Note: the PDK is modified. The flow below ran on IHP SG13G2 with a modified .lib file, in which the cells' delays, pin capacitances and power were randomly rescaled. The results are therefore not those of the original IHP SG13G2. The other PDK files (.lef, .gds, wire RC) are unchanged.

$ cat config.mk
export PLATFORM = ihp-sg13g2
export DESIGN_NAME = uart_rx_holding
export DESIGN_NICKNAME = d
export VERILOG_FILES = /design/src/rtl/uart_rx_holding.sv
export SDC_FILE = /design/constraint.sdc
export NUM_CORES = 1
export LEC_CHECK = 0
export ABC_AREA = 1
export BUFFER_PORTS_ARGS = -buffer_cell sg13g2_buf_1
export CAP_MARGIN = 25
export CORE_ASPECT_RATIO = 0.8
export CORE_MARGIN = 20
export CORE_UTILIZATION = 45
export CTS_CLUSTER_SIZE = 8
export DETAILED_ROUTE_END_ITERATION = 8
export HOLD_SLACK_MARGIN = 0.08
export LIB_FILES = /design/modified/sg13g2_stdcell_typ_1p20V_25C.lib
export PLACE_DENSITY = 0.72
export SLEW_MARGIN = 25
export SYNTH_ARGS = -nofsm -noshare
export SYNTH_HDL_FRONTEND = slang
export SYNTH_SLANG_ARGS = --single-unit
$ cat constraint.sdc
create_clock -name clk -period 1.1 [get_ports clk]
set_clock_uncertainty 0.05 [all_clocks]
set_input_delay 0 -clock clk [delete_from_list [all_inputs] [get_ports clk]]
set_output_delay 0 -clock clk [all_outputs]
set_load 0.01 [all_outputs]
$ cat src/rtl/uart_rx_holding.sv
// 8N1 UART receiver (LSB first) with a one-byte holding register and sticky error flags.
// rx_valid rises 2+H+9*CLKS_PER_BIT+1 cycles after the start edge; it holds until rx_rd_strobe, and unread bytes set overrun.
module uart_rx_holding #(
  parameter int CLKS_PER_BIT = 217
) (
  input  logic       clk,
  input  logic       reset,
  input  logic       rx_in,
  output logic [7:0] rx_data,
  output logic       rx_valid,
  input  logic       rx_rd_strobe,
  output logic       framing_err,
  output logic       overrun
);

  localparam int CW = $clog2(CLKS_PER_BIT);
  localparam logic [CW-1:0] HALF_M1 = CW'(CLKS_PER_BIT / 2 - 1);
  localparam logic [CW-1:0] FULL_M1 = CW'(CLKS_PER_BIT - 1);
  localparam logic [CW-1:0] CNT_ONE = CW'(1);

  localparam logic [1:0] ST_IDLE  = 2'd0;
  localparam logic [1:0] ST_START = 2'd1;
  localparam logic [1:0] ST_DATA  = 2'd2;
  localparam logic [1:0] ST_STOP  = 2'd3;

  logic          sync1_q, sync1_d;
  logic          sync2_q, sync2_d;
  logic [1:0]    state_q, state_d;
  logic [CW-1:0] cnt_q, cnt_d;
  logic [2:0]    bit_q, bit_d;
  logic [7:0]    shift_q, shift_d;
  logic          armed_q, armed_d;
  logic [7:0]    rx_data_q, rx_data_d;
  logic          rx_valid_q, rx_valid_d;
  logic          framing_err_q, framing_err_d;
  logic          overrun_q, overrun_d;

  logic rx_s;
  logic complete;
  logic frame_bad;

  assign rx_s = sync2_q;

  // Frame FSM: every sample point is measured from the first low cycle seen in IDLE.
  always_comb begin
    sync1_d   = rx_in;
    sync2_d   = sync1_q;
    state_d   = state_q;
    cnt_d     = cnt_q;
    bit_d     = bit_q;
    shift_d   = shift_q;
    armed_d   = armed_q;
    complete  = 1'b0;
    frame_bad = 1'b0;

    case (state_q)
      ST_IDLE: begin
        if (rx_s) begin
          armed_d = 1'b1;
        end else if (armed_q) begin
          state_d = ST_START;
          cnt_d   = '0;
        end
      end
      ST_START: begin
        if (cnt_q == HALF_M1) begin
          cnt_d = '0;
          if (rx_s) begin
            state_d = ST_IDLE;
          end else begin
            state_d = ST_DATA;
            bit_d   = 3'd0;
          end
        end else begin
          cnt_d = cnt_q + CNT_ONE;
        end
      end
      ST_DATA: begin
        if (cnt_q == FULL_M1) begin
          cnt_d   = '0;
          shift_d = {rx_s, shift_q[7:1]};
          if (bit_q == 3'd7) begin
            state_d = ST_STOP;
          end else begin
            bit_d = bit_q + 3'd1;
          end
        end else begin
          cnt_d = cnt_q + CNT_ONE;
        end
      end
      ST_STOP: begin
        if (cnt_q == FULL_M1) begin
          cnt_d   = '0;
          state_d = ST_IDLE;
          if (rx_s) begin
            complete = 1'b1;
          end else begin
            // Disarm so a held-low (break) line cannot start a phantom frame.
            frame_bad = 1'b1;
            armed_d   = 1'b0;
          end
        end else begin
          cnt_d = cnt_q + CNT_ONE;
        end
      end
      default: begin
        state_d = ST_IDLE;
        cnt_d   = '0;
      end
    endcase
  end

  // Holding register: a same-cycle strobe frees the slot for the incoming byte.
  always_comb begin
    rx_data_d     = rx_data_q;
    rx_valid_d    = rx_valid_q;
    framing_err_d = framing_err_q;
    overrun_d     = overrun_q;

    if (rx_rd_strobe) begin
      framing_err_d = 1'b0;
      overrun_d     = 1'b0;
      if (!complete) begin
        rx_valid_d = 1'b0;
      end
    end

    if (complete) begin
      if (!rx_valid_q || rx_rd_strobe) begin
        rx_data_d  = shift_q;
        rx_valid_d = 1'b1;
      end else begin
        overrun_d = 1'b1;
      end
    end

    if (frame_bad) begin
      framing_err_d = 1'b1;
    end
  end

  always_ff @(posedge clk) begin
    if (reset) begin
      sync1_q       <= 1'b1;
      sync2_q       <= 1'b1;
      state_q       <= ST_IDLE;
      cnt_q         <= '0;
      bit_q         <= 3'd0;
      shift_q       <= 8'h00;
      armed_q       <= 1'b0;
      rx_data_q     <= 8'h00;
      rx_valid_q    <= 1'b0;
      framing_err_q <= 1'b0;
      overrun_q     <= 1'b0;
    end else begin
      sync1_q       <= sync1_d;
      sync2_q       <= sync2_d;
      state_q       <= state_d;
      cnt_q         <= cnt_d;
      bit_q         <= bit_d;
      shift_q       <= shift_d;
      armed_q       <= armed_d;
      rx_data_q     <= rx_data_d;
      rx_valid_q    <= rx_valid_d;
      framing_err_q <= framing_err_d;
      overrun_q     <= overrun_d;
    end
  end

  assign rx_data     = rx_data_q;
  assign rx_valid    = rx_valid_q;
  assign framing_err = framing_err_q;
  assign overrun     = overrun_q;

endmodule

$ cat ihp-sg13g2_excerpts/config.mk
# Some lines of ihp-sg13g2/config.mk
# A value set with ?= is a default, which the design's own settings replace.
export DONT_USE_CELLS += \
sg13g2_lgcp_1 \
sg13g2_sighold \
sg13g2_slgcp_1 \
sg13g2_dfrbp_2
export CORE_MARGIN ?= 17.5
export PLACE_DENSITY ?= 0.65
export MIN_ROUTING_LAYER    ?= Metal2
export MAX_ROUTING_LAYER    ?= Metal5
$ cat ihp-sg13g2_excerpts/tech.lef
# Some lines of ihp-sg13g2/lef/sg13g2_tech.lef
LAYER Metal2
  TYPE ROUTING ;
  DIRECTION VERTICAL ;
  PITCH 0.48 ;
  WIDTH 0.20 ;
END Metal2
LAYER Metal3
  TYPE ROUTING ;
  DIRECTION HORIZONTAL ;
  PITCH 0.42 ;
  WIDTH 0.20 ;
END Metal3
LAYER Metal4
  TYPE ROUTING ;
  DIRECTION VERTICAL ;
  PITCH 0.48 ;
  WIDTH 0.20 ;
END Metal4
LAYER Metal5
  TYPE ROUTING ;
  DIRECTION HORIZONTAL ;
  PITCH 0.42 ;
  WIDTH 0.20 ;
END Metal5
# Some lines of ihp-sg13g2/lef/sg13g2_stdcell.lef
SITE CoreSite
  CLASS CORE ;
  SIZE 0.48 BY 3.78 ;
END CoreSite
$ cat ihp-sg13g2_excerpts/setRC.tcl
# Some lines of ihp-sg13g2/setRC.tcl
# Resistance in kohm and capacitance in pF, per um of wire. Final timing uses extracted values instead.
set_layer_rc -layer Metal2 -resistance 2.53519E-03 -capacitance 1.69121E-04
set_layer_rc -layer Metal3 -resistance 1.54329E-03 -capacitance 1.82832E-04
set_layer_rc -layer Metal4 -resistance 6.31424E-04 -capacitance 1.66454E-04
set_layer_rc -layer Metal5 -resistance 6.84051E-04 -capacitance 8.57431E-05
set_wire_rc -signal -resistance 2.07259E-03 -capacitance 1.73072E-04
set_wire_rc -clock -resistance 2.48603E-03 -capacitance 1.44812E-04
$ cat ihp-sg13g2_excerpts/modified/cells.lib
/* modified .lib: these are not the original PDK's values */
/* Excerpt of the modified library that the flow read. It holds, for a selection of cell families,
   the type with the most instances after synthesis (run 1). It also covers part of the worst setup
   path after synthesis (run 1). Delay tables are given for some arcs of that path, cut to the rows
   and columns near its slews and loads. The other tables are samples, cut to their first index
   points. Everything else is left out. */
/* /design/modified/sg13g2_stdcell_typ_1p20V_25C.lib (modified) */
library (sg13g2_stdcell_typ_1p20V_25C) {
  delay_model : table_lookup;
  capacitive_load_unit (1,pf);
  leakage_power_unit : "1pW";
  time_unit : "1ns";
  voltage_unit : "1V";
  nom_voltage : 1.2;
  power_lut_template (POWER_7x7ds1) {
    variable_1 : input_transition_time;
    variable_2 : total_output_net_capacitance;
  }
  lu_table_template (TIMING_DELAY_7x7ds1) {
    variable_1 : input_net_transition;
    variable_2 : total_output_net_capacitance;
  }
  power_lut_template (passive_POWER_7x1ds1) {
    variable_1 : input_transition_time;
  }
  cell (sg13g2_a21oi_1) {
    area : 9.072;
    cell_leakage_power : 241.546;
    pin (Y) {
      direction : "output";
      function : "!((A1*A2)+B1)";
      max_capacitance : 0.3;
      timing () {
        related_pin : "A1";
        timing_sense : negative_unate;
        timing_type : combinational;
        cell_rise (TIMING_DELAY_7x7ds1) {
          index_1 ("0.0186, 0.0966");
          index_2 ("0.001, 0.0234");
          values ( \
            "0.0516012, 0.196573", \
            "0.0799126, 0.232278" \
          );
        }
      }
    }
    pin (A1) {
      direction : "input";
      capacitance : 0.00220016;
      rise_capacitance : 0.00217972;
      fall_capacitance : 0.0022206;
    }
    pin (A2) {
      direction : "input";
      capacitance : 0.00222613;
      rise_capacitance : 0.00225995;
      fall_capacitance : 0.00219231;
    }
    pin (B1) {
      direction : "input";
      capacitance : 0.00210115;
      rise_capacitance : 0.00215262;
      fall_capacitance : 0.00204969;
    }
  }
  cell (sg13g2_buf_1) {
    area : 7.2576;
    cell_leakage_power : 183.126;
    pin (X) {
      direction : "output";
      function : "A";
      max_capacitance : 0.3;
    }
    pin (A) {
      direction : "input";
      capacitance : 0.00153911;
      rise_capacitance : 0.00155906;
      fall_capacitance : 0.00151915;
    }
  }
  cell (sg13g2_buf_8) {
    area : 23.5872;
    pin (X) {
      direction : "output";
      function : "A";
      max_capacitance : 2.4;
      timing () {
        related_pin : "A";
        timing_sense : positive_unate;
        timing_type : combinational;
        cell_fall (TIMING_DELAY_7x7ds1) {
          index_1 ("0.0186, 0.0966, 0.174");
          index_2 ("0.001, 0.1872");
          values ( \
            "0.0561063, 0.11444", \
            "0.0891762, 0.148586", \
            "0.111194, 0.17253" \
          );
        }
      }
    }
    pin (A) {
      direction : "input";
      capacitance : 0.00582473;
      rise_capacitance : 0.00592202;
      fall_capacitance : 0.00572745;
    }
  }
  cell (sg13g2_dfrbpq_1) {
    area : 48.9888;
    cell_leakage_power : 648.355;
    pin (Q) {
      direction : "output";
      function : "IQ";
      max_capacitance : 0.3;
      timing () {
        related_pin : "CLK";
        timing_sense : non_unate;
        timing_type : rising_edge;
        cell_rise (TIMING_DELAY_7x7ds1) {
          index_1 ("0.0186, 0.0966");
          index_2 ("0.001, 0.0234");
          values ( \
            "0.217274, 0.307963", \
            "0.269497, 0.360986" \
          );
        }
      }
    }
    pin (CLK) {
      direction : "input";
      capacitance : 0.00207726;
      rise_capacitance : 0.00222701;
      fall_capacitance : 0.00190255;
      internal_power () {
        rise_power (passive_POWER_7x1ds1) {
          index_1 ("0.0186, 0.0966, 0.174");
          values ( \
            "0.0125934, 0.012153, 0.0121831" \
          );
        }
      }
    }
    pin (D) {
      direction : "input";
      capacitance : 0.00106471;
      rise_capacitance : 0.00105715;
      fall_capacitance : 0.00107229;
    }
    pin (RESET_B) {
      direction : "input";
      capacitance : 0.00381499;
      rise_capacitance : 0.00382244;
      fall_capacitance : 0.00380879;
    }
    ff (IQ,IQN) {
      clear : "RESET_B'";
      clocked_on : "CLK";
      next_state : "D";
    }
  }
  cell (sg13g2_inv_1) {
    area : 5.4432;
    cell_leakage_power : 102.065;
    pin (Y) {
      direction : "output";
      function : "!(A)";
      max_capacitance : 0.3;
    }
    pin (A) {
      direction : "input";
      capacitance : 0.00255203;
      rise_capacitance : 0.00259809;
      fall_capacitance : 0.00250598;
    }
  }
  cell (sg13g2_inv_4) {
    area : 10.8864;
    pin (Y) {
      direction : "output";
      function : "!(A)";
      max_capacitance : 1.2;
      timing () {
        related_pin : "A";
        timing_sense : negative_unate;
        timing_type : combinational;
        cell_fall (TIMING_DELAY_7x7ds1) {
          index_1 ("0.0186, 0.0966");
          index_2 ("0.001, 0.0936");
          values ( \
            "0.0162646, 0.0721143", \
            "0.0319803, 0.117677" \
          );
        }
      }
    }
    pin (A) {
      direction : "input";
      capacitance : 0.00998678;
      rise_capacitance : 0.0101658;
      fall_capacitance : 0.00980762;
    }
  }
  cell (sg13g2_nand2_1) {
    area : 7.2576;
    cell_leakage_power : 162.491;
    pin (Y) {
      direction : "output";
      function : "!(A*B)";
      max_capacitance : 0.3;
      internal_power () {
        related_pin : "B";
        rise_power (POWER_7x7ds1) {
          index_1 ("0.0186, 0.0966");
          index_2 ("0.001, 0.0234");
          values ( \
            "0.00304986, 0.00328054", \
            "0.00281134, 0.0030677" \
          );
        }
      }
    }
    pin (A) {
      direction : "input";
      capacitance : 0.00219331;
      rise_capacitance : 0.00222501;
      fall_capacitance : 0.00216161;
    }
    pin (B) {
      direction : "input";
      capacitance : 0.00226337;
      rise_capacitance : 0.00235298;
      fall_capacitance : 0.00217375;
    }
  }
  cell (sg13g2_nand2_2) {
    area : 10.8864;
    pin (Y) {
      direction : "output";
      function : "!(A*B)";
      max_capacitance : 0.6;
      timing () {
        related_pin : "A";
        timing_sense : negative_unate;
        timing_type : combinational;
        cell_fall (TIMING_DELAY_7x7ds1) {
          index_1 ("0.0186, 0.0966");
          index_2 ("0.001, 0.0468");
          values ( \
            "0.027759, 0.128487", \
            "0.0486642, 0.169885" \
          );
        }
      }
    }
    pin (A) {
      direction : "input";
      capacitance : 0.00424963;
      rise_capacitance : 0.00432001;
      fall_capacitance : 0.00417926;
    }
    pin (B) {
      direction : "input";
      capacitance : 0.00434198;
      rise_capacitance : 0.00452376;
      fall_capacitance : 0.0041602;
    }
  }
  cell (sg13g2_nor2_1) {
    area : 7.2576;
    cell_leakage_power : 106.142;
    pin (Y) {
      direction : "output";
      function : "!(A+B)";
      max_capacitance : 0.3;
      internal_power () {
        related_pin : "B";
        rise_power (POWER_7x7ds1) {
          index_1 ("0.0186, 0.0966");
          index_2 ("0.001, 0.0234, 0.039");
          values ( \
            "0.00255497, 0.00303285, 0.00303571", \
            "0.00245955, 0.00274313, 0.00278376" \
          );
        }
      }
    }
    pin (A) {
      direction : "input";
      capacitance : 0.00212848;
      rise_capacitance : 0.00210853;
      fall_capacitance : 0.00214843;
    }
    pin (B) {
      direction : "input";
      capacitance : 0.00204334;
      rise_capacitance : 0.00209494;
      fall_capacitance : 0.00199174;
    }
  }
  cell (sg13g2_nor2_2) {
    area : 10.8864;
    pin (Y) {
      direction : "output";
      function : "!(A+B)";
      max_capacitance : 0.3;
      timing () {
        related_pin : "A";
        timing_sense : negative_unate;
        timing_type : combinational;
        cell_rise (TIMING_DELAY_7x7ds1) {
          index_1 ("0.0186, 0.0966, 0.174");
          index_2 ("0.001, 0.0234, 0.039");
          values ( \
            "0.0338794, 0.0913346, 0.130342", \
            "0.0539462, 0.117732, 0.157424", \
            "0.0641477, 0.138228, 0.180235" \
          );
        }
      }
      timing () {
        related_pin : "B";
        timing_sense : negative_unate;
        timing_type : combinational;
        cell_rise (TIMING_DELAY_7x7ds1) {
          index_1 ("0.0186, 0.0966");
          index_2 ("0.001, 0.0234, 0.039");
          values ( \
            "0.0267124, 0.0854128, 0.124678", \
            "0.044363, 0.114588, 0.154735" \
          );
        }
      }
    }
    pin (A) {
      direction : "input";
      capacitance : 0.00406232;
      rise_capacitance : 0.00403032;
      fall_capacitance : 0.00409433;
    }
    pin (B) {
      direction : "input";
      capacitance : 0.00392302;
      rise_capacitance : 0.00402578;
      fall_capacitance : 0.00382026;
    }
  }
  cell (sg13g2_nor3_2) {
    area : 16.3296;
    pin (Y) {
      direction : "output";
      function : "!(A+B+C)";
      max_capacitance : 0.6;
      timing () {
        related_pin : "C";
        timing_sense : negative_unate;
        timing_type : combinational;
        cell_rise (TIMING_DELAY_7x7ds1) {
          index_1 ("0.0186, 0.0966, 0.174");
          index_2 ("0.001, 0.0468");
          values ( \
            "0.0398162, 0.218032", \
            "0.0597936, 0.243242", \
            "0.0720603, 0.269565" \
          );
        }
      }
    }
    pin (A) {
      direction : "input";
      capacitance : 0.00403178;
      rise_capacitance : 0.00398574;
      fall_capacitance : 0.00407783;
    }
    pin (B) {
      direction : "input";
      capacitance : 0.00402626;
      rise_capacitance : 0.0040251;
      fall_capacitance : 0.00402741;
    }
    pin (C) {
      direction : "input";
      capacitance : 0.00390029;
      rise_capacitance : 0.0040202;
      fall_capacitance : 0.00378038;
    }
  }
  cell (sg13g2_o21ai_1) {
    area : 9.072;
    cell_leakage_power : 172.23;
    pin (Y) {
      direction : "output";
      function : "!((A1+A2)*B1)";
      max_capacitance : 0.3;
      timing () {
        related_pin : "A1";
        timing_sense : negative_unate;
        timing_type : combinational;
        cell_rise (TIMING_DELAY_7x7ds1) {
          index_1 ("0.0186, 0.0966, 0.174");
          index_2 ("0.001, 0.0234, 0.039");
          values ( \
            "0.0721888, 0.241517, 0.357463", \
            "0.102976, 0.276515, 0.392766", \
            "0.122995, 0.306466, 0.423143" \
          );
        }
      }
    }
    pin (A1) {
      direction : "input";
      capacitance : 0.0028321;
      rise_capacitance : 0.00290991;
      fall_capacitance : 0.00275429;
    }
    pin (A2) {
      direction : "input";
      capacitance : 0.0028061;
      rise_capacitance : 0.00296313;
      fall_capacitance : 0.00264907;
    }
    pin (B1) {
      direction : "input";
      capacitance : 0.00269609;
      rise_capacitance : 0.00277168;
      fall_capacitance : 0.0026205;
    }
  }
  cell (sg13g2_tiehi) {
    area : 7.2576;
    cell_leakage_power : 70.26;
    pin (L_HI) {
      direction : "output";
      function : "1";
    }
  }
  cell (sg13g2_xnor2_1) {
    area : 14.5152;
    cell_leakage_power : 305.784;
    pin (Y) {
      direction : "output";
      function : "!(A^B)";
      max_capacitance : 0.3;
      timing () {
        related_pin : "A";
        timing_sense : non_unate;
        timing_type : combinational;
        cell_rise (TIMING_DELAY_7x7ds1) {
          index_1 ("0.0186, 0.0966, 0.174");
          index_2 ("0.001, 0.0234, 0.039");
          values ( \
            "0.0679951, 0.233019, 0.345434", \
            "0.102422, 0.273229, 0.386099", \
            "0.123809, 0.307959, 0.421804" \
          );
        }
      }
    }
    pin (A) {
      direction : "input";
      capacitance : 0.004385;
      rise_capacitance : 0.00441088;
      fall_capacitance : 0.00435911;
    }
    pin (B) {
      direction : "input";
      capacitance : 0.00396888;
      rise_capacitance : 0.0039855;
      fall_capacitance : 0.00395227;
    }
  }
}
The following results are with the modified .lib, not the original.
== Word-level counts from Yosys, hierarchy flattened ==
Index checks and enable logic that the tools add are counted.

* Bits in registers: 35
* Bits of input ports: 4
* Output and inout bits: 11
* Word-level logic and storage cells: 79

* Add/sub/neg operators: 2
* Eq/ne operators: 16
* Mux-type cells: 37
* Reduce and logical (&&, ||, !) cells: 13

{| class="wikitable"
|+ Operators with widths
! operator !! number
|-
| two-way mux 8 bit || 4
|-
| one-hot mux 8 bit (3 select lines) || 1
|-
| inequality test 2 bit, second input constant || 10
|-
| two-way mux 1 bit || 18
|-
| two-way mux 2 bit || 7
|-
| two-way mux 3 bit || 4
|-
| adder 8 x 1 -> 8 bit, second input constant || 1
|-
| equality test 8 x 7 -> 1 bit, second input constant || 1
|-
| equality test 8 bit, second input constant || 1
|-
| one-hot mux 2 bit (4 select lines) || 1
|-
| one-hot mux 3 bit (2 select lines) || 1
|-
| AND reduction 2 bit || 3
|-
| AND reduction 6 bit || 1
|-
| nonzero test 2 bit || 3
|-
| AND reduction 5 bit || 1
|-
| equality test 2 bit, second input constant || 2
|-
| AND reduction 4 bit || 1
|-
| adder 3 x 1 -> 3 bit, second input constant || 1
|-
| equality test 3 bit, second input constant || 1
|-
| equality test 2 x 1 -> 1 bit, second input constant || 1
|-
| logical NOT 2 bit || 1
|-
| one-hot mux 1 bit (2 select lines) || 1
|-
| OR reduction 2 bit || 1
|-
| logical NOT 1 bit || 1
|-
| logical OR 1 bit || 1
|}

== Logic depth before layout (Yosys ltp) ==
Gate-level depths: netlist (run 1).

* Depth after elaboration: 7
* Gate-level depth with buffers: 10
* Depth with buffers taken out: 10

== Worst setup path before layout (run 1) ==
OpenSTA, ideal clock, no wires.

* Path type: register -> register
* Start point: register cnt_q[3]
* End point: register overrun_q (netlist: overrun)
* Setup time: 172 ps
* Arrival time: 722 ps
* Required time: 878 ps
* Setup slack: 157 ps
* Stages on the path, launching flop included: 10
* Buffers on the path: 1
* Clock period less this slack: 943 ps
* Path through: dfrbpq_1 > inv_4 > nor2_2 > nand2_2 > nor2_2 > nand2_2 > buf_8 > nor2b_2 > nor2_1 > nor3_2

* Longest elaborated chain between the ends: 4

{| class="wikitable"
|+ Ends and longest elaborated chain
! what !! line !! RTL
|-
| start: declaration || 29 || <nowiki>logic [CW-1:0] cnt_q, cnt_d;</nowiki>
|-
| start signal: assignment || 159 || <nowiki>cnt_q <= cnt_d;</nowiki>
|-
| equality test 8 bit || 92 || <nowiki>if (cnt_q == FULL_M1) begin</nowiki>
|-
| two-way mux 1 bit || 92 ||
|-
| two-way mux 1 bit || 56 || <nowiki>case (state_q)</nowiki>
|-
| two-way mux 1 bit || 128 || <nowiki>if (complete) begin</nowiki>
|-
| end signal: assignment || 166 || <nowiki>overrun_q <= overrun_d;</nowiki>
|-
| end: declaration || 36 || <nowiki>logic overrun_q, overrun_d;</nowiki>
|}

No other way between the ends.
A chain may end at the register's enable or synchronous reset.

== Final worst setup path (run 1) ==
* Start point: register cnt_q[4]
* End point: register bit_q[1]

* Longest elaborated chain between the ends: 3
* Elaborated cells on any way between the ends: 5
* Classes of those cells: 4 x eq/ne; 1 x reduce/logical

{| class="wikitable"
|+ Ends and longest elaborated chain
! what !! line !! RTL
|-
| equality test 8 bit or equality test 8 x 7 -> 1 bit (tied branches) || 79, 66 ||
|-
| inequality test 2 bit (no source line) || n/a ||
|-
| AND reduction 5 bit (no source line) (*) || n/a ||
|-
| end signal: assignment || 160 || <nowiki>bit_q <= bit_d;</nowiki>
|-
| end: declaration || 30 || <nowiki>logic [2:0] bit_q, bit_d;</nowiki>
|}

Mark *: on every way between the ends. The rest lies on a longest branch, timed or not.

== Use of the excerpt's cells after synthesis (run 1) ==
{| class="wikitable"
|+ Instances and area
! library cell !! number !! area (um^2)
|-
| nor2_1 || 50 || 362.9
|-
| dfrbpq_1 || 35 || 1,714.6
|-
| nor3_2 || 31 || 506.2
|-
| nand2_1 || 20 || 145.2
|-
| nor2_2 || 12 || 130.6
|-
| inv_1 || 10 || 54.4
|-
| nand2_2 || 8 || 87.1
|-
| a21oi_1 || 4 || 36.3
|-
| buf_1 || 3 || 21.8
|-
| inv_4 || 2 || 21.8
|-
| buf_8 || 1 || 23.6
|-
| xnor2_1 || 1 || 14.5
|-
| o21ai_1 || 1 || 9.1
|-
| tiehi || 1 || 7.3
|-
| other types (10) || 47 || 433.6
|-
| all cells || 226 || 3,568.9
|}

== Cell delays on the worst setup path before layout (run 1) ==
OpenSTA, ideal clock, no wires.

* Path type: register -> register
* Launch clock arrival: 0.0000 ns

{| class="wikitable"
|+ Arcs
! library cell !! timing arc !! transitions !! input transition (ns) !! load capacitance (pF) !! cell delay (ns)
|-
| dfrbpq_1 || CLK to Q || rise to rise || 0.0000 || 0.0146 || 0.2599
|-
| inv_4 || A to Y || rise to fall || 0.0966 || 0.0079 || 0.0384
|-
| nor2_2 || B to Y || fall to rise || 0.0254 || 0.0067 || 0.0434
|-
| nand2_2 || A to Y || rise to fall || 0.0428 || 0.0041 || 0.0415
|-
| nor2_2 || A to Y || fall to rise || 0.0296 || 0.0207 || 0.0879
|-
| nand2_2 || A to Y || rise to fall || 0.0883 || 0.0096 || 0.0686
|-
| buf_8 || A to X || fall to fall || 0.0524 || 0.0363 || 0.0816
|-
| nor2b_2 || A to Y || fall to rise || 0.0268 || 0.0021 || 0.0311
|-
| nor2_1 || B to Y || rise to fall || 0.0252 || 0.0038 || 0.0262
|-
| nor3_2 || C to Y || fall to rise || 0.0303 || 0.0011 || 0.0430
|}

* Arrival time: 0.7216 ns
* Required time: 0.8781 ns
* Setup slack: 0.1565 ns

The following results are with the modified .lib, not the original.
==> results of run 1 <==
## where the power goes
part           switching, mW  internal, mW
sequential            0.0379          2.08
combinational          0.332         0.345
clock                  0.255         0.322
## per-layer routing
metal | GRT usage [%] | up-vias | wire [um]
Metal2 | 11.1 | 642 | 2870
Metal3 | 8.14 | 8 | 2460
Metal1 | - | 877 | -
Metal5 | 0 | - | 0
Metal4 | 0 | 0 | 39
## registers in the layout, indices dropped and copies added, names as in the netlist, 2 cells and up
register	cells
rx_data	8
bit_q	3
state_q	2
cnt_q	8
shift_q	8
## cell usage in the layout (no fill, tap or decap)
cell,instances
a22oi_1,1
dlygate4sd3_1,4
o21ai_1,1
inv_4,2
nand2b_2,1
buf_1,33
xor2_1,1
buf_4,9
nand2b_1,2
nand2_2,9
nor2_2,12
nor2_1,50
tiehi,35
a21oi_1,4
inv_1,15
nor2b_1,8
dfrbpq_2,10
nor2b_2,4
dfrbpq_1,25
nor3_1,16
nor3_2,32
nand3_1,3
inv_2,9
buf_2,1
xnor2_1,1
nand2_1,19
## critical path, delay by kind of cell, from the launching register on
family	cells	cell delay [ns]
buffers and inverters	3	0.22
DFF	1	0.28
and+or+nand+nor	7	0.38
## cells in the mapped netlist, drive strengths merged
master / number / area share, %
nor2: 62 / 14
nor3: 48 / 19
dfrbpq: 35 / 48
nand2: 28 / 6.5
inv: 21 / 4.0
nor2b: 12 / 3.4
buf: 5 / 1.5
a21oi: 4 / 1.0
nand2b: 3 / 0.92
nand3: 3 / 0.76
a22oi: 1 / 0.30
o21ai: 1 / 0.25
tiehi: 1 / 0.20
xnor2: 1 / 0.41
xor2: 1 / 0.41
## stage by stage
stage	hold slack, ns	setup TNS, ns
final	0.213	0
after global routing	0.198	-0.191
after CTS	0.211	0
after detailed placement	0.0864	0
after global placement	0.0888	0
after floorplan	0.0165	0
## path summary, 6_finish.rpt
path,from,end,slack [ns],depth (start not counted)
hold / removal,rx_rd_strobe,overrun,0.21,3
setup reg to reg,cnt_q[4],bit_q[1],0.02,10
hold reg to reg,sync1_q,rx_s,0.29,2
setup / recovery,cnt_q[4],bit_q[1],0.02,10
## timing repair
item,4_1_cts,5_1_grt
resized for setup,0,14
hold buffers,4,0
setup buffers,0,9
setup endpoints to repair,0,32
endpoints found under the hold margin,7,0
## area by class of cell
| type | instances | area share, % |
|---|---|---|
| clock inverter | 5 | 0.638 |
| multi-input combinational | 164 | 39.0 |
| timing repair buffer | 38 | 7.36 |
| tie | 35 | 5.95 |
| sequential | 35 | 40.6 |
| clock buffer | 9 | 3.06 |
| inverter | 21 | 3.32 |
## cell families after synthesis
group	Yosys count	share of synthesized area, %
AOI/OAI and AO/OA	6	1.57
xor gates and xnor gates	2	0.813
buffers and inverters	26	5.49
DFF	35	48.0
other	1	0.203
and+or+nand+nor	156	43.9
==> metrics.md, run 1 <==
| Metric | Value |
|---|---|
| Largest net degree at the start of global routing | 9 |
| Top cell by count, worst path | nor2_2 |
| Placed cells | between 200 and 300 |
| Kind of critical path | reg2reg |
| Synthesized cell area | 3570 sq um |
| F_max | approximately 0.93 GHz |
| Worst-path clk slew | 0.03 ns |
| Post-route cell area | 4270 sq um |
| Final net count | 308 |
| Hold Path Class | in2reg |
| Buffers on Ports | 14 |
| TritonCTS buffer count | 9 |
| Final-report hold violation count | 0 |
| Final Cycle Share | about 100% |
| CTS max path bufs | 2 |
| Syn avg cell area | 15.8 sq um |
| GP Congestion | 0.483 |
| Worst path cell trace | inv_2 > nor2_2 > nand2_2 > nor2_2 > buf_1 > nor2b_2 > buf_2 > nor3_1 > nor2_1 > nor2b_1 |
| VDD IR max | around 4.3 mV |
| Final Slew Violations | 0 |
| Final Critical Period | 1.08 ns |
| DR iter-0 viols | 38 |
| Sequential area share after synthesis | 48.0% |
| Worst Setup End Kind | register |
| Worst Tran Pin Value | ~0.15 ns |
| Seq cells post-synth | 35 |
| Power density over the cells | between 700 and 800 nW/um^2 |
| Share of cells above drive strength 1 | 29.0% |
| Netlist cell types | 24 |
| Hpwl dp | about 4100 um |
| Cell count after synthesis | 226 |
| Multi-input logic area | 1670 sq um |
| Die Span Y | 120 um |
| FF/Latch Area | 1730 sq um |
| Final Util | 56.8% |
| Relative max-transition margin | 93.9% |
| Outcome | finished clean |
| Via density per instance | 4.97 |
| Total track usage | 4.71% |
| I/O Pins | 15 |
| Top fanout value on the critical path | 4 |
| Worst path arrival time | 1.05 ns |
| FP Rows | 20 |
| Crit-path max cell delay | 0.28 ns |
| WL/cell | 17.5 um |
| Well Taps | 0 |
| Total number of vias | 1527 |
| DRC | 0 |
| Clock Sinks | 35 |
| Lkg Pwr | roughly 270 nW |
| Antenna diode count | 0 |
| DP Area | between 3000 and 4000 sq um |
| Number of global-route vias before repair | 1620 |
| Slowest cell on the critical path | dfrbpq_2 |
| Root Buffer | buf_4 |
| Max-fanout violation count | 0 |
| Yosys Warn Count | 1 |
| DP Worst Slack | between 0.02 and 0.03 ns |
| Die ar. | 16700 sq um |
| Pwr Total | 3.37 mW |
| Startpoint types | register |
| # setup viols final | 0 |
| CTS tree | done |
| Drt first pass iters | 4 |
| WL final | 5380 um |
| Post-DRT Antenna Nets | 0 |
| Chip width | 140 um |
| Initial antenna violation count | 0 |
| Clk Latency, worst-skew pair | 0.18 ns |
| Fill cell count | between 400 and 500 |
| Area grow syn2layout | 19.5% |
| Max-cap violations | 0 |
| Core box area | 7510 sq um |
| Initial Util | 47.5% |
| RSZ-0062 raised after global routing | yes |
| Final worst slack | 0.0249 ns |
| First-pass GRT wire length | 8830 um |
| # H-tree levels | 3 |
| Non-Filler Instances | 307 |
| Global route overflow | 0 |
| Crit path required time | 1.07 ns |
No activity file was read; power rests on OpenSTA's default activity.
==> inputs of run 2 (changes only) <==
Settings changed: ABC_AREA 1 to default, RECOVER_POWER from default to 25, SKIP_CTS_REPAIR_TIMING from default to 1.
The following results are with the modified .lib, not the original.
==> metrics.md, run 2 <==
| Metric | Value |
|---|---|
| Outcome | finished, violations left |
| Failing checks | negative setup slack |
| Metal3 routed WL | 2580 um |
| HP Start | reset |
| Launching point of the worst reg2reg path | cnt_q[2] |
| FP Rows | 19 |
| Clk Latency, worst-skew pair | 0.18 ns |
| Metal4 Wirelength | 177 um |
| Dominant cells by area after synthesis | dfrbpq_1 (54%), nand2_1 (9.3%), a21oi_1 (6.8%), nor2_1 (3.9%), xor2_1 (2.7%) |
| Worst path arrival time | 1.19 ns |
| F_max | 0.813 GHz |
| Slowest cell on the critical path | dfrbpq_1 |
| Share of cells above drive strength 1 | 26.3% |
| VDD IR max | around 8.1 mV |
| Hold path depth | 3 |
| Root Buffer | buf_4 |
| Fin Setup TNS | -1.85 ns |
| Most common cell after layout, fill and taps aside | buf_1 |
| Final-report hold violation count | 0 |
| # setup viols final | 31 |
| Placed cells | 269 |
| Non-Filler Instances | 308 |
| Die ar. | 15500 sq um |
| TritonCTS buffer count | 9 |
| R2R Path End | shift_q[2] |
| Core box area | 6760 sq um |
| Worst-path clk slew | 0.03 ns |
| Synth area leader | dfrbpq_1 |
| Area grow syn2layout | 36.2% |
| Most frequent cell after synthesis | nand2_1 |
| Hpwl dp | 3830 um |
| DP Area | 3690 sq um |
| Worst Setup End Kind | register |
| Die Span Y | 115 um |
| Initial Util | a little under half |
| Relative max-transition margin | 92.8% |
| Max-cap violations | 0 |
| Final net count | approximately 300 |
| Hold Path Class | in2reg |
| Final Critical Period | 1.23 ns |
| Prevailing post-synth register cell | dfrbpq_1 |
| DRT Metal2 WL | 3030 um |
| Syn avg cell area | about 16 sq um |
| Final Slew Violations | 0 |
| Commonest cells after routing, fill and taps aside | buf_1 (59), tiehi (35), dfrbpq_1 (34), nand2_2 (32), a21oi_2 (17) |
| GP Congestion | roughly 0.48 |
| Number of global-route vias before repair | 1479 |
| Worst Reg2Reg Path Length in Cells | 8 |
| Clock Sinks | 35 |
| DRC | 0 |
| Global route overflow | 0 |
| CTS tree | done |
| Max-fanout violation count | 0 |
| Crit-path max cell delay | 0.24 ns |
| Final hold slack | between 0.06 and 0.07 ns |
| CTS max path bufs | 2 |
| DR iter-0 viols | 56 |
| Crit path required time | 1.06 ns |
| Chip width | 134 um |
| Total number of vias | 1603 |
| Well Taps | 0 |
| Post-route cell area | about 4400 sq um |
| Total track usage | 4.87% |
| Endpoint, Worst Hold | bit_q[0] |
| Antenna diode count | 0 |
| Drt first pass iters | 4 |
| Synthesized cell area | 3200 sq um |
| Worst Tran Pin Value | about 0.18 ns |
| Top cell by count, worst path | buf_8 |
| Largest net degree at the start of global routing | 9 |
| Post-DRT Antenna Nets | 0 |
| I/O Pins | 15 |
| Netlist cell types | 31 |
| Final Util | between 60% and 70% |
| Final worst slack | -0.130 ns |
| Fill cell count | 333 |
| Final Cycle Share | 112% |
| Top fanout value on the critical path | 8 |
| Sequential area share after synthesis | 53.5% |
| Yosys Warn Count | 1 |
| Cell count after synthesis | 195 |
| First-pass GRT wire length | between 8000 and 9000 um |
| # H-tree levels | 3 |
| Synth top cells by count | nand2_1 (41), dfrbpq_1 (35), a21oi_1 (24) |
| Reg2reg setup slack | -0.13 ns |
| Power density over the cells | approximately 620 nW/um^2 |
| Buffers on Ports | 14 |
| RSZ-0062 raised after global routing | yes |
| Seq cells post-synth | 35 |
| Via density per instance | ~5.2 |
| Initial antenna violation count | 0 |
| Worst path cell trace | nand3b_1 > nor4_2 > buf_8 > buf_8 > nand2_2 > buf_1 > nand2_1 > a21oi_1 |
| Kind of critical path | reg2reg |
| WL/cell | 18.8 um |
| Top cell type's share of synthesized area | 53.5% |
| Lkg Pwr | 230 nW |
| WL final | 5790 um |
| Startpoint types | register |
==> run 2: cell types whose count changed after synthesis, sizes merged, moves of 5 or more <==
cell    before  now
nor2b       12    2
nand2       28   43
buf          5   10
inv         21    6
xor2         1    6
nor2        62   17
nand2b       3    9
a21oi        4   24
nor3        48    3
a22oi        1    6
==> run 2: stage by stage <==
step | worst slack (ns) | power [mW]
after floorplan | 0.0225 | 2.11
after global placement | -0.0637 | 2.14
after detailed placement | -0.0837 | 2.14
after CTS | -0.107 | 2.71
after global routing | -0.194 | 2.81
final | -0.130 | 2.73
==> run 2: layer usage <==
| metal | track usage (%) | part of all wire, % |
|---|---|---|
| Metal2 | 10.6 | 52 |
| Metal3 | 8.99 | 45 |
| Metal4 | 0 | 3.1 |
| Metal5 | 0 | 0 |
==> run 2: worst max-delay path, delay by kind of cell (launching register included) <==
kind | cells | cell delay (ns)
AND/OR/NAND/NOR | 4 | 0.45
buffers and inverters | 3 | 0.25
flip-flops | 1 | 0.24
AO/OA/AOI/OAI | 1 | 0.07
==> run 2: power breakdown <==
group          total, mW  internal, mW  switching (mW)
sequential          2.00          1.99         0.00881
combinational      0.165        0.0908          0.0744
clock              0.563         0.322           0.241
==> run 2: layout make-up <==
| class | instances | area, sq um | share of cell area, % |
|---|---|---|---|
| repair buffers | 75 | 660 | 15.1 |
| clock inverters | 5 | 27.2 | 0.624 |
| clock buffers | 9 | 131 | 3.00 |
| flip-flops and latches | 35 | 1720 | 39.4 |
| tie cells | 35 | 254 | 5.82 |
| multi-input cells | 143 | 1540 | 35.3 |
| inverters | 6 | 32.7 | 0.749 |
==> run 2: logic make-up after synthesis <==
kind of cell | Yosys count | share of synthesized area, %
simple gates | 98 | 26.1
compound gates | 36 | 10.8
flops | 35 | 53.5
buf+inv | 16 | 5.21
xor+xnor | 9 | 4.08
other cells | 1 | 0.227
==> run 2: worst max-delay path by stage <==
stage,startpoint,endpoint,slack [ns]
after floorplan,cnt_q[2],shift_q[7],0.02
after global placement,cnt_q[4],shift_q[7],-0.06
final,cnt_q[2],shift_q[2],-0.13
after CTS,cnt_q[1],shift_q[7],-0.11
after global routing,cnt_q[6],shift_q[2],-0.19
after detailed placement,cnt_q[1],shift_q[7],-0.08
==> inputs of run 3 (changes only) <==
Settings changed: CORE_MARGIN 20 to default, GPL_TIMING_DRIVEN from default to 0.
The following results are with the modified .lib, not the original.
==> metrics.md, run 3 (synthesis gave the netlist of run 2 again) <==
| Metric | Value |
|---|---|
| WL final | 5330 um |
| Failing checks | negative setup slack |
| DRT Metal2 WL | 2800 um |
| R2R Path End | bit_q[2] |
| Post-DRT Antenna Nets | 0 |
| Antenna diode count | 0 |
| Worst Setup SP | cnt_q[2] |
| Clock Sinks | 35 |
| Metal3 routed WL | between 2000 and 2500 um |
| Worst-path clk slew | 0.03 ns |
| Crit path required time | 1.07 ns |
| FP Rows | 19 |
| Number of global-route vias before repair | about 1400 |
| Pwr Total | between 2 and 3 mW |
| Total number of vias | 1420 |
| TritonCTS buffer count | 9 |
| Initial Util | 47.6% |
| # setup viols final | 31 |
| I/O Pins | 15 |
| Die Span Y | between 100 and 150 um |
| Share of cells above drive strength 1 | 21.6% |
| Final net count | roughly 270 |
| CTS max path bufs | 2 |
| Top fanout value on the critical path | 5 |
| GP Congestion | between 0.4 and 0.5 |
| VDD IR max | 3.88 mV |
| Worst path arrival time | around 1.2 ns |
| CTS tree | done |
| Buffers on Ports | 14 |
| Root Buffer | buf_4 |
| Crit path max-delay family | simple AND/OR/NAND/NOR gates |
| Hold path depth | 3 |
| Commonest cells after routing, fill and taps aside | tiehi (35), nand2_1 (33), buf_1 (27), dfrbpq_1 (26) |
| DP Worst Slack | -0.330 ns |
| Launching point of the worst reg2reg path | cnt_q[2] |
| Worst Tran Pin Value | ~0.18 ns |
| Metal4 Wirelength | around 140 um |
| Final Slew Violations | 0 |
| Total track usage | 5.29% |
| Initial antenna violation count | 0 |
| Placed cells | ~250 |
| Final Cycle Share | 115% |
| Die ar. | 14300 sq um |
| Fill cell count | 376 |
| Final hold slack | 0.267 ns |
| Slowest cell on the critical path | dfrbpq_2 |
| Non-Filler Instances | 273 |
| Outcome | finished, violations left |
| Worst Reg2Reg Path Length in Cells | 7 |
| Final Critical Period | ~1.3 ns |
| # H-tree levels | 3 |
| Relative max-transition margin | 93.0% |
| Hpwl dp | 3670 um |
| Final-report hold violation count | 0 |
| Well Taps | 0 |
| First-pass GRT wire length | 8290 um |
| Worst Setup End Kind | register |
| Lkg Pwr | 238 nW |
| Top sig layer | Metal5 |
| Max-cap violations | 0 |
| WL/cell | 19.5 um |
| Clk Latency, worst-skew pair | 0.18 ns |
| Via density per instance | 5.20 |
| Reg2reg setup slack | -0.16 ns |
| Hold Path Class | in2reg |
| Core box area | 6720 sq um |
| Endpoint, Worst Hold | sync1_q |
| Most common cell after layout, fill and taps aside | tiehi |
| Chip width | 129 um |
| HP Start | rx_in |
| DRC | 0 |
| Area grow syn2layout | 27.1% |
| Drt first pass iters | 4 |
| Final worst slack | -0.164 ns |
| Startpoint types | register |
| Kind of critical path | reg2reg |
| Largest net degree at the start of global routing | 9 |
| Top cell by count, worst path | nand3_1 |
| RSZ-0062 raised after global routing | yes |
| Global route overflow | 0 |
| Crit-path max cell delay | 0.28 ns |
| Power density over the cells | 670 nW/um^2 |
| Buf/Inv on CP | 2 |
| Worst path cell trace | nand3b_1 > nor4_2 > buf_8 > buf_1 > nand3_1 > or3_1 > nand3_1 |
| DR iter-0 viols | between 60 and 70 |
| F_max | 0.791 GHz |
| Max-fanout violation count | 0 |
| Critical Path Stages | 7 |
==> run 3: changes by cell type in the layout (fill, tap and decap cells not counted), sizes merged <==
| cell | delta |
|---|---|
| buf | -36 |
| dlygate4sd3 | +1 |
==> run 3: where the power goes <==
| part | total (mW) | switching (mW) | internal (mW) |
|---|---|---|---|
| combinational | 0.145 | 0.0693 | 0.0758 |
| sequential | 2.00 | 0.0113 | 1.99 |
| clock | 0.583 | 0.260 | 0.322 |
| total | 2.73 | 0.341 | 2.39 |
==> run 3: layer usage <==
metal	track usage, %	vias to the layer above
Metal2	11.8	593
Metal3	9.57	28
Metal5	0	-
Metal4	0	3
Metal1	-	796
==> run 3: per-stage QoR <==
stage / util (%) / TNS, ns / area (sq um)
after floorplan: - / 0 / 3450
after global placement: 52.8 / -3.41 / 3550
after detailed placement: 53.4 / -8.00 / 3590
after CTS: 55.7 / -8.45 / 3740
after global routing: 60.6 / -6.48 / 4070
final: 60.6 / -4.05 / 4070
==> run 3: final cells by class <==
cell class | instances | area, sq um | share of cell area [%]
plain buffers | 10 | 163 | 4.01
clock buffers | 9 | 131 | 3.21
clock inverters | 5 | 27.2 | 0.668
inverters | 6 | 32.7 | 0.802
multi-input cells | 143 | 1450 | 35.5
flip-flops and latches | 35 | 1730 | 42.5
tie cells | 35 | 254 | 6.24
repair buffers | 30 | 287 | 7.04
==> run 3: worst max path at each step <==
stage	endpoint	slack, ns
after floorplan	shift_q[7]	0.02
after global placement	shift_q[7]	-0.15
after detailed placement	shift_q[7]	-0.33
final	bit_q[2]	-0.16
after global routing	bit_q[2]	-0.25
after CTS	shift_q[7]	-0.35
==> run 3: tightest hold or removal path, cell delays in order <==
cell and delay [ns]:
dlygate4sd3_1 0.30, buf_1 0.05, or2_1 0.06
